**config.mk**
```make
export PLATFORM = asap7
export DESIGN_NAME = div_req_sequencer
export DESIGN_NICKNAME = d
export VERILOG_FILES = /design/src/rtl/div_req_sequencer.sv
export SDC_FILE = /design/constraint.sdc
export NUM_CORES = 1
export LEC_CHECK = 0
export ABC_AREA = 1
export ABC_CLOCK_PERIOD_IN_PS = 330
export BUFFER_PORTS_ARGS = -buffer_cell BUFx3_ASAP7_75t_R
export CAP_MARGIN = 40
export CORE_MARGIN = 1
export CORE_UTILIZATION = 58
export CORNER = TC
export CTS_CLUSTER_SIZE = 16
export DETAILED_ROUTE_END_ITERATION = 16
export PLACE_DENSITY = 0.81
export SLEW_MARGIN = 20
export SYNTH_ARGS = -nofsm -noshare
export SYNTH_HDL_FRONTEND = slang
export SYNTH_SLANG_ARGS = --single-unit
```
**constraint.sdc**
```tcl
# times in ps, capacitances in fF
create_clock -name clk -period 330 [get_ports clk]
set_input_delay 33 -clock clk [delete_from_list [all_inputs] [get_ports clk]]
set_output_delay 33 -clock clk [all_outputs]
set_load 1 [all_outputs]
```
**src/rtl/div_req_sequencer.sv**
```systemverilog
// Queues divide requests and feeds them one at a time to an external divider; a result is held until it is accepted.
// Latency: push, pop, issue, divider latency, capture. in_ready drops when the queue is full; pops stall while a result is held.
module div_req_sequencer #(
    parameter int DEPTH = 4,
    parameter int WDOG  = 15
) (
    input  logic       clk,
    input  logic       rst,
    input  logic       in_valid,
    output logic       in_ready,
    input  logic [3:0] in_X,
    input  logic [3:0] in_Y,
    output logic       div_start,
    output logic [3:0] div_X,
    output logic [3:0] div_Y,
    input  logic       div_valid,
    input  logic [3:0] div_quot,
    input  logic [3:0] div_rem,
    output logic       out_valid,
    input  logic       out_ready,
    output logic [3:0] out_quot,
    output logic [3:0] out_rem,
    output logic       out_dz,
    output logic       out_err
);

    localparam int AW  = (DEPTH > 1) ? $clog2(DEPTH) : 1;
    localparam int CW  = $clog2(DEPTH + 1);
    localparam int WDW = $clog2(WDOG + 1);

    typedef struct packed {
        logic [3:0] x;
        logic [3:0] y;
    } req_t;

    typedef enum logic [1:0] {
        S_IDLE,
        S_ISSUE,
        S_WAIT
    } state_t;

    state_t          r_state;
    state_t          w_state_nxt;
    req_t            r_mem [DEPTH];
    logic [AW-1:0]   r_wptr;
    logic [AW-1:0]   r_rptr;
    logic [CW-1:0]   r_count;
    logic [WDW-1:0]  r_wdog;
    logic [3:0]      r_div_x;
    logic [3:0]      r_div_y;
    logic            r_out_valid;
    logic [3:0]      r_out_quot;
    logic [3:0]      r_out_rem;
    logic            r_out_dz;
    logic            r_out_err;

    logic            w_push;
    logic            w_pop;
    logic            w_zero;
    logic            w_capture;
    logic            w_timeout;
    req_t            w_head;

    assign in_ready  = (r_count != CW'(DEPTH));
    assign w_push    = in_valid && in_ready;
    assign w_head    = r_mem[r_rptr];

    assign div_X     = r_div_x;
    assign div_Y     = r_div_y;
    assign out_valid = r_out_valid;
    assign out_quot  = r_out_quot;
    assign out_rem   = r_out_rem;
    assign out_dz    = r_out_dz;
    assign out_err   = r_out_err;

    // A pop is only allowed with the output slot empty, so it never shares a cycle with a handshake.
    always_comb begin
        w_state_nxt = r_state;
        w_pop       = 1'b0;
        w_zero      = 1'b0;
        w_capture   = 1'b0;
        w_timeout   = 1'b0;
        div_start   = 1'b0;
        case (r_state)
            S_IDLE: begin
                if ((r_count != '0) && !r_out_valid) begin
                    w_pop = 1'b1;
                    if (w_head.y == 4'd0) begin
                        w_zero = 1'b1;
                    end else begin
                        w_state_nxt = S_ISSUE;
                    end
                end
            end
            S_ISSUE: begin
                div_start   = 1'b1;
                w_state_nxt = S_WAIT;
            end
            S_WAIT: begin
                if (div_valid) begin
                    w_capture   = 1'b1;
                    w_state_nxt = S_IDLE;
                end else if (r_wdog == WDW'(WDOG - 1)) begin
                    w_timeout   = 1'b1;
                    w_state_nxt = S_IDLE;
                end
            end
            default: w_state_nxt = S_IDLE;
        endcase
    end

    always_ff @(posedge clk) begin
        if (w_push) begin
            r_mem[r_wptr] <= '{x: in_X, y: in_Y};
        end
    end

    always_ff @(posedge clk) begin
        if (rst) begin
            r_state     <= S_IDLE;
            r_wptr      <= '0;
            r_rptr      <= '0;
            r_count     <= '0;
            r_wdog      <= '0;
            r_div_x     <= '0;
            r_div_y     <= '0;
            r_out_valid <= 1'b0;
            r_out_quot  <= '0;
            r_out_rem   <= '0;
            r_out_dz    <= 1'b0;
            r_out_err   <= 1'b0;
        end else begin
            r_state <= w_state_nxt;

            if (w_push) begin
                r_wptr <= r_wptr + AW'(1);
            end
            if (w_pop) begin
                r_rptr  <= r_rptr + AW'(1);
                r_div_x <= w_head.x;
                r_div_y <= w_head.y;
            end
            case ({w_push, w_pop})
                2'b10:   r_count <= r_count + CW'(1);
                2'b01:   r_count <= r_count - CW'(1);
                default: r_count <= r_count;
            endcase

            if (r_state == S_ISSUE) begin
                r_wdog <= '0;
            end else if ((r_state == S_WAIT) && !div_valid) begin
                r_wdog <= r_wdog + WDW'(1);
            end

            if (r_out_valid && out_ready) begin
                r_out_valid <= 1'b0;
            end
            // Set sources below are only reachable while the slot is empty.
            if (w_zero) begin
                r_out_valid <= 1'b1;
                r_out_quot  <= 4'hF;
                r_out_rem   <= w_head.x;
                r_out_dz    <= 1'b1;
                r_out_err   <= 1'b0;
            end else if (w_capture) begin
                r_out_valid <= 1'b1;
                r_out_quot  <= div_quot;
                r_out_rem   <= div_rem;
                r_out_dz    <= 1'b0;
                r_out_err   <= 1'b0;
            end else if (w_timeout) begin
                r_out_valid <= 1'b1;
                r_out_quot  <= 4'd0;
                r_out_rem   <= 4'd0;
                r_out_dz    <= 1'b0;
                r_out_err   <= 1'b1;
            end
        end
    end

endmodule

```
# Word-level counts from Yosys, hierarchy flattened
# Memory sizes are Yosys's and may differ from the RTL's. A register that Yosys moved wholly into a read port is not among the register bits.
# Index checks and enable logic that the tools add are counted.
# totals
word_cells,75
mem_count,1
ram_bits,32
in_bits,21
regBits,32
out_inout_bits,21
# memory_table
name,depth,width,rd,rd_ports_with_merged_regs,write_ports,line,source
r_mem,4,8,1,1,1,44,req_t r_mem [DEPTH];
# classes
muxes,33
reduce_logical,15
add_sub_neg,5
n_eq_ne,9
# op_table
op,count
1-bit 2-to-1 mux,20
4-bit 2-to-1 mux,5
2-bit 2-to-1 mux,6
"3-bit inequality test, second input constant",2
2-bit one-hot mux with 3 select lines,1
3-bit one-hot mux with 2 select lines,1
3-bit nonzero test,2
"2-bit by 1-bit adder with 2-bit output, second input constant",2
"4-bit by 1-bit adder with 4-bit output, second input constant",1
"2-bit by 1-bit equality test with 1-bit output, second input constant",2
"2-bit equality test, second input constant",2
"4-bit equality test, second input constant",1
1-bit logical AND,4
4-bit zero test,1
"2-bit inequality test, second input constant",2
4-bit nonzero test,1
"3-bit by 1-bit adder with 3-bit output, second input constant",1
3-bit AND reduction,1
3-bit OR reduction,1
"3-bit by 1-bit subtractor with 3-bit output, second input constant",1
1-bit zero test,2
2-bit zero test,1
2-bit nonzero test,1
2-bit OR reduction,1

# Depth between registers and ports, before layout
# Gate-level depths: netlist of the first run.
# depth
word_depth,7
mapped_depth,11
ltp_nobuf,9

# Worst setup path before layout of the first run
# No wires, ideal clock.
# synth_timing
path_type,reg-to-reg
from,register r_count[0]
to,register r_out_rem[2] (netlist: out_rem[2])
setup_ps,21.5
required_time_ps,308.5
arrival_ps,254.0
setup_slack_ps,54.5
period_less_slack_ps,275.5
path_stages_with_launch,7
path_cell_list,DFFHQNx1 AND2x4 AOI211x1 BUFx2 NAND3x1 NAND2x1 AOI21x1
# synth_via
elab_chain_cells,5
word_cells_on_any_way,6
classes_between,mux: 3; reduce/logical: 3
# synth_lines
element,line,source
from (decl),47,logic [CW-1:0] r_count;
from (signal assigned),144,2'b10: r_count <= r_count + CW'(1);
from (signal assigned),145,2'b01: r_count <= r_count - CW'(1);
from (signal assigned),146,default: r_count <= r_count;
3-bit nonzero test (*),86,if ((r_count != '0) && !r_out_valid) begin
1-bit logical AND (*),86,
1-bit 2-to-1 mux (*),86,
1-bit 2-to-1 mux (*),84,case (r_state)
3-bit nonzero test (no line) or 4-bit 2-to-1 mux (tied branches),-,
to (signal assigned),162,r_out_rem <= w_head.x;
to (signal assigned),168,r_out_rem <= div_rem;
to (decl),53,logic [3:0] r_out_rem;
# Mark *: on every way between the ends. The rest lies on a longest branch, timed or not.
# A chain may end at the register's enable or synchronous reset.

# Worst setup path after layout of the first run
# layout_timing
from,register r_count[0]
to,memory r_mem[1][1] in the netlist's numbering
# layout_via
elab_chain_cells,4
# layout_lines
element,line,source
3-bit inequality test,64,assign in_ready = (r_count != CW'(DEPTH));
1-bit logical AND,65,assign w_push = in_valid && in_ready;
1-bit 2-to-1 mux,113,if (w_push) begin
1-bit 2-to-1 mux (not written as such),114,"r_mem[r_wptr] <= '{x: in_X, y: in_Y};"
to (decl),44,
# No other way between the ends.

==> results of run 1 <==
-- worst register-to-register path, delay by kind of cell (launching register included) --
| family | cells | stage delay [ps] |
|---|---|---|
| AND/OR/NAND/NOR | 5 | 180 |
| flip-flops | 1 | 72 |
| AO/OA/AOI/OAI | 1 | 26 |
-- repair_timing --
| item | 4_1_cts | 5_1_grt |
|---|---|---|
| resized for setup | 0 | 0 |
| hold endpoints to repair | 39 | 0 |
| hold buffers | 18 | 0 |
| setup buffers | 0 | 0 |
-- power by group --
group,internal [mW],switching (mW),leakage (nW)
sequential,0.366,0.0542,14.9
combinational,0.204,0.243,29.0
clock,0.0793,0.0803,1.88
total,0.649,0.377,45.8
-- flip-flops by register name, summed over array words and instances (netlist names), 2 cells and up, named ones only --
name / count
r_mem: 32
div_X: 4
div_Y: 4
out_quot: 4
out_rem: 4
r_wdog: 4
r_count: 3
r_rptr: 2
r_state: 2
r_wptr: 2
-- layer usage --
layer | share of wire | vias to the layer above
M1 | - | 1254
M2 | 0.42 | 1594
M3 | 0.47 | 109
M4 | 0.085 | 19
M5 | 0.027 | 0
M6 | 0 | 0
M7 | 0 | -
-- synthesized netlist by cell type (all sizes together) --
cell type and instances:
AND2 5, AND3 11, AND4 2, AO21 36, AO22 1, AOI21 15
AOI211 1, AOI22 4, AOI221 1, BUF 16, DFFHQN 66, INV 40
NAND2 41, NAND3 2, NOR2 52, OA21 32, OA211 1, OAI21 15
OAI22 2, OR2 1, OR3 4, XOR2 1
-- cells by family (layout without fill, tap and decap cells) --
| kind of cell | Yosys count | count (layout) | share of synthesized area |
|---|---|---|---|
| xor+xnor | 1 | 1 | 0.00356 |
| flops | 66 | 66 | 0.427 |
| buf+inv | 56 | 121 | 0.0754 |
| simple gates | 118 | 118 | 0.241 |
| compound gates | 108 | 108 | 0.253 |
-- final cells by class --
class,instances,area share
inverter,40,0.0356
multi-input combinational,227,0.428
timing repair buffer,65,0.103
clock buffer,16,0.0306
sequential,66,0.367
tap,64,0.0356
-- placed cells by master, fill, tap and decap left out --
cell type / count
DFFHQNx1: 66
NOR2x1: 50
BUFx3: 47
NAND2x1: 38
INVx1: 36
AO21x1: 36
OA21x2: 32
BUFx2: 30
OAI21x1: 15
AOI21x1: 15
AND3x1: 11
AOI22x1: 4
OR3x1: 4
AND2x2: 4
NAND2x2: 3
BUFx10: 3
INVx2: 2
OAI22x1: 2
NOR2x2: 2
AND4x1: 2
NAND3x1: 2
AND2x4: 1
AOI211x1: 1
INVx5: 1
OR2x2: 1
AO22x1: 1
XOR2x2: 1
INVx3: 1
AOI221x1: 1
OA211x2: 1
BUFx4f: 1
-- per-stage QoR --
| step | hold slack, ps | power, mW | instances | utilization | area (um2) |
|---|---|---|---|---|---|
| finish | 3.75 | 1.03 | 478 | 0.694 | 52.4 |
| global route | 0.259 | 1.06 | 478 | 0.694 | 52.4 |
| CTS | 2.62 | 1.03 | 478 | 0.694 | 52.4 |
| detailed placement | 58.3 | 0.872 | 444 | 0.655 | 49.5 |
| global placement | 58.3 | 0.867 | 444 | 0.655 | 49.5 |
| floorplan | 41.2 | 0.816 | 349 | - | 45.1 |
-- path summary, 6_finish.rpt --
path | to | slack [ps] | depth (start not counted)
worst max-delay path | r_mem[1][1] | 41 | 6
worst min-delay path | out_rem[0] | 4 | 5
worst max register to register | r_mem[1][1] | 41 | 6
worst min register to register | flop | 63 | 2
==> reports/results.tsv, run 1 <==
metric	value	unit
outcome	complete, no violations	
HP Start	div_rem[0]	
crit path from	r_count[0]	
Setup-failing EPs final	0	
FF/Latch Area	19.2	um2
CP Class	flop to flop	
Largest stage delay, worst path	79	ps
crit path max fanout	16	
wire per inst	1.53	um
setup ws final	41.2	ps
worst skew pair latency	62	ps
Final Wtd Congestion	0.510	
Pwr Density	19600	nW/um2
Syn Inst Count	349	
global-route wire length before repair	1.25	mm
M3 WL	344	um
critical path startpoint category	flop	
Root Driver	BUFx2	
CP delay by family, top	simple AND/OR/NAND/NOR gates	
CORE AREA	75.6	um2
RSZ-0062 raised after global routing	no	
die area	117	um2
Synth area leader	DFFHQNx1	
crit end category	flop	
max_slew headroom	0.549	
share of layout cells above drive strength 1	0.314	
syn_nets	370	
row count	32	
Synth area leaders	DFFHQNx1 43%, NOR2x1 9.7%, NAND2x1 7.4%	
Inserted Clock Buffers	9	
I/O Pins	42	
DPL Wire Length	534	um
count of state elements after synthesis	66	
Residual DRC	0	
endpoints failing hold	0	
CTS tree	built	
leakage	45.8	nW
TritonCTS Sinks	66	
setup TNS	0	ps
Worst Path Arrival	337	ps
register area share after synthesis	0.427	
cell mode on critical path	NAND2x2	
CP Buf/Inv Count	0	
NumNets Final	430	
Starting Density	0.596	
vias in the first global route	2805	
drt pass-1 iters	3	
largest net degree at the start of global routing	19	
Critical Path RT	379	ps
Antenna diodes	0	
Hold Path Class	primary input to flop	
Die H	10.8	um
footprint of the multi-input gates	22.4	um2
post-route minimum period	289	ps
Max Clock Skew	5.85	ps
CTS HTree Levels	3	
worst-case clock buffer depth	2	
M4 Use GR	0.0314	
f_max	3.46	GHz
max-slew violation total from the final report	0	
Syn. warnings	1	
post-synth top area share	0.427	
M4 Routed Length	62	um
Critical R2R Launch	r_count[0]	
M2 Use GR	0.190	
Die X	10.8	um
gr busiest metal	M2	
ANT nets after route	0	
DRT Wirelength	732	um
Fill cells	422	
Layout area overhead	16.3	%
Mapped Area	45.1	um2
Synth cell types	31	
average cell area after synthesis	0.129	um2
total gr overflow	0	
buffers added on ports	41	
Least-Margin Pin Slew	144	ps
max_cap viols	0	
cell chain of the critical path	AND2x4, NAND2x2, NAND2x2, OR3x1, NAND2x1, OA21x2	
DRT M2 WL	305	um
dpl ws	43.9	ps
Vias/cell	6.23	
DR iter-0 viols	56	
highest-delay cell along the critical path	OR3x1	
Peak VDD IR	0.00444	V
vias	2976	
gr usage total	0.0832	
final period utilization	0.875	
clk slew on worst S/H paths	31	ps
M3 Use GR	0.162	
Power figures use the tool's default switching activity.
==> inputs of run 2 (changes only) <==
==> config.mk (replaced) <==
export PLATFORM = asap7
export DESIGN_NAME = div_req_sequencer
export DESIGN_NICKNAME = d
export VERILOG_FILES = /design/src/rtl/div_req_sequencer.sv
export SDC_FILE = /design/constraint.sdc
export NUM_CORES = 1
export LEC_CHECK = 0
export ABC_CLOCK_PERIOD_IN_PS = 330
export CAP_MARGIN = 40
export CORE_MARGIN = 1
export CORE_UTILIZATION = 60
export CORNER = TC
export CTS_CLUSTER_SIZE = 16
export DETAILED_ROUTE_END_ITERATION = 16
export DONT_BUFFER_PORTS = 1
export PLACE_DENSITY = 0.78
export SLEW_MARGIN = 20
export SYNTH_ARGS = -nofsm -noshare
export SYNTH_HDL_FRONTEND = slang
export SYNTH_SLANG_ARGS = --single-unit
==> run 2 against run 1 <==
Sequential power about the same. Design area shrank 6.7%. Sequential share of layout area up 2.6 points. Via count down 0.34%. Largest power group is now sequential cells. Setup slack lost 3.4 ps. Count of clock-buffer cells in the layout unchanged.
==> reports/results.tsv, run 2 <==
metric	value	unit	change
Worst Path Arrival	340	ps	+3 ps
RSZ-0062 raised after global routing	no		
Critical Path RT	378	ps	about the same
Hold Path Class	primary input to flop		
outcome	complete, no violations		
Antenna diodes	0		unchanged
CP Buf/Inv Count	1		+1
M4 Routed Length	65	um	+4.8%
TritonCTS Sinks	66		unchanged
Synth async-reset ratio	0		unchanged
CP delay by family, top	simple AND/OR/NAND/NOR gates		
max_cap viols	0		unchanged
wire per inst	1.67	um	+9.3%
endpoints failing hold	0		unchanged
Root Driver	BUFx2		
most common cell in the netlist	DFFHQNx1		
vias	2966		-0.34%
vias in the first global route	2789		-0.57%
Mapped Area	43.7	um2	-3.1%
Post-CTS Resized	0		unchanged
DRT M2 WL	304	um	-0.33%
Max Clock Skew	6.65	ps	+0.799 ps
CORE AREA	71.0	um2	-6.1%
Pwr Density	19600	nW/um2	about the same
top cells by count, synth	66 x DFFHQNx1, 52 x INVx1, 37 x AO21x1		
cell chain of the critical path	BUFx6f, NAND2x1, OA211x2, OR4x2, NOR3x2, OA211x2		
Residual DRC	0		unchanged
crit end category	flop		
syn_nets	363		-1.9%
largest net degree at the start of global routing	33		+14
R2R setup slack	38	ps	-3 ps
max-slew violation total from the final report	0		unchanged
Die H	10.5	um	-2.6%
commonest non-fill, non-tap cell in the layout	DFFHQNx1		
Largest stage delay, worst path	60	ps	-18 ps
post-route minimum period	292	ps	+3.37 ps
setup ws final	37.8	ps	-3.37 ps
Synth area leaders	DFFHQNx1 44%, AO21x1 7.4%, OA211x2 7.2%		
Area after DPL	44.6	um2	-9.9%
leakage	40.8	nW	-11%
setup TNS	0	ps	unchanged
CTS tree	built		
most frequent cells in the layout	66 x DFFHQNx1, 52 x INVx1, 49 x BUFx2		
Syn. warnings	1		unchanged
worst-case clock buffer depth	2		unchanged
Syn Inst Count	342		-2.0%
fin area	48.9	um2	-6.7%
Inserted Clock Buffers	9		unchanged
non-filler cells in the finished layout	448		-6.3%
Synth area leader	DFFHQNx1		
count of state elements after synthesis	66		unchanged
M3 WL	350	um	+1.7%
Die X	10.5	um	-2.6%
average cell area after synthesis	0.128	um2	-1.1%
share of layout cells above drive strength 1	0.293		-0.0213
Setup-failing EPs final	0		unchanged
cell mode on critical path	OA211x2		
final period utilization	0.885		+0.0102
global-route wire length before repair	1.24	mm	-1.1%
DR iter-0 viols	107		+91%
Least-Margin Pin Slew	146	ps	+1.25 ps
post-synth top area share	0.441		+0.0137
total gr overflow	0		unchanged
NumNets Final	402		-6.5%
highest-delay cell along the critical path	OR4x2		
I/O Pins	42		unchanged
clk slew on worst S/H paths	34	ps	+3 ps
CP Class	flop to flop		
Final Wtd Congestion	0.570		+12%
Vias/cell	6.62		+6.3%
die area	111	um2	-5.2%
ANT nets after route	0		unchanged
CTS HTree Levels	3		unchanged
buffers added on ports	0		-100%
worst skew pair latency	63	ps	about the same
critical path startpoint category	flop		
DRT Wirelength	750	um	+2.5%
crit path max fanout	32		+16
Peak VDD IR	0.00503	V	+13%
DPL Wire Length	545	um	+2.1%
f_max	3.42	GHz	-1.2%
power consumption	958	uW	-6.6%
Top FF cell, synth	DFFHQNx1		
Placed Cells	394		-11%
register area share after synthesis	0.441		+0.0137
drt pass-1 iters	4		+1
gr usage total	0.0873		+0.00415
Synth cell types	24		-23%
Layout area overhead	12.1	%	
HP Start	div_quot[3]		
max reg flops	32		unchanged
Starting Density	0.615		+0.0191
row count	31		-3.1%
max_slew headroom	0.545		-0.00392
dpl ws	43.0	ps	-0.906 ps
Top reg by flops	r_mem		
==> run 2: changes by cell type in the layout (fill, tap and decap cells not counted), sizes merged, moves of 11 or more <==
| cell | previous run | this run |
|---|---|---|
| OR3 | 4 | 15 |
| INV | 40 | 52 |
| OA211 | 1 | 27 |
| AOI21 | 15 | 2 |
| OA21 | 32 | 9 |
| NAND2 | 41 | 25 |
| BUF | 81 | 60 |
| AND3 | 11 | 23 |
| NOR2 | 52 | 32 |
==> run 2: cells by family after synthesis <==
group,synth area share
xor+xnor,0.0220
compound gates,0.218
buf+inv,0.0855
flops,0.441
simple gates,0.234
==> run 2: where the power goes <==
group          switching, mW  internal, mW  leakage (nW)
sequential            0.0509         0.368          14.9
clock                 0.0809        0.0746          1.77
combinational          0.192         0.192          24.1
==> run 2: final timing paths <==
check	cells past startpoint	to
hold reg to reg	2	flop
hold / removal	4	out_quot[3]
setup reg to reg	6	out_rem[3]
setup / recovery	6	out_rem[3]
==> run 2: final cells by class <==
class | count | area [um2]
repair buffers | 44 | 3.35
flip-flops and latches | 66 | 19.2
inverters | 52 | 2.27
multi-input cells | 208 | 20.7
fillers | 390 | 22.0
well taps | 62 | 1.81
clock buffers | 16 | 1.56
==> run 2: repair_timing <==
action,4_1_cts,5_1_grt
endpoints found under the hold margin,49,0
hold buffers,38,0
setup buffers,0,0
==> run 2: metal layers <==
| layer | global-route usage | vias to the layer above | share of wire |
|---|---|---|---|
| M2 | 0.199 | 1553 | 0.41 |
| M5 | 0.0333 | 0 | 0.040 |
| M3 | 0.166 | 149 | 0.47 |
| M7 | 0 | - | 0 |
| M6 | 0 | 0 | 0 |
| M1 | - | 1225 | - |
| M4 | 0.0298 | 39 | 0.087 |
==> run 2: worst register-to-register path: stages (launching register included) <==
cell and delay (ps):
DFFHQNx1 58, BUFx6f 35, NAND2x1 17, OA211x2 38, OR4x2 60, NOR3x2 34
OA211x2 36
==> run 2: per-stage QoR <==
stage / util / hold slack [ps]
after floorplan: - / 41.2
after global placement: 0.629 / 30.4
after detailed placement: 0.629 / 30.5
after CTS: 0.690 / 3.39
after global routing: 0.690 / 1.47
final: 0.690 / 4.64
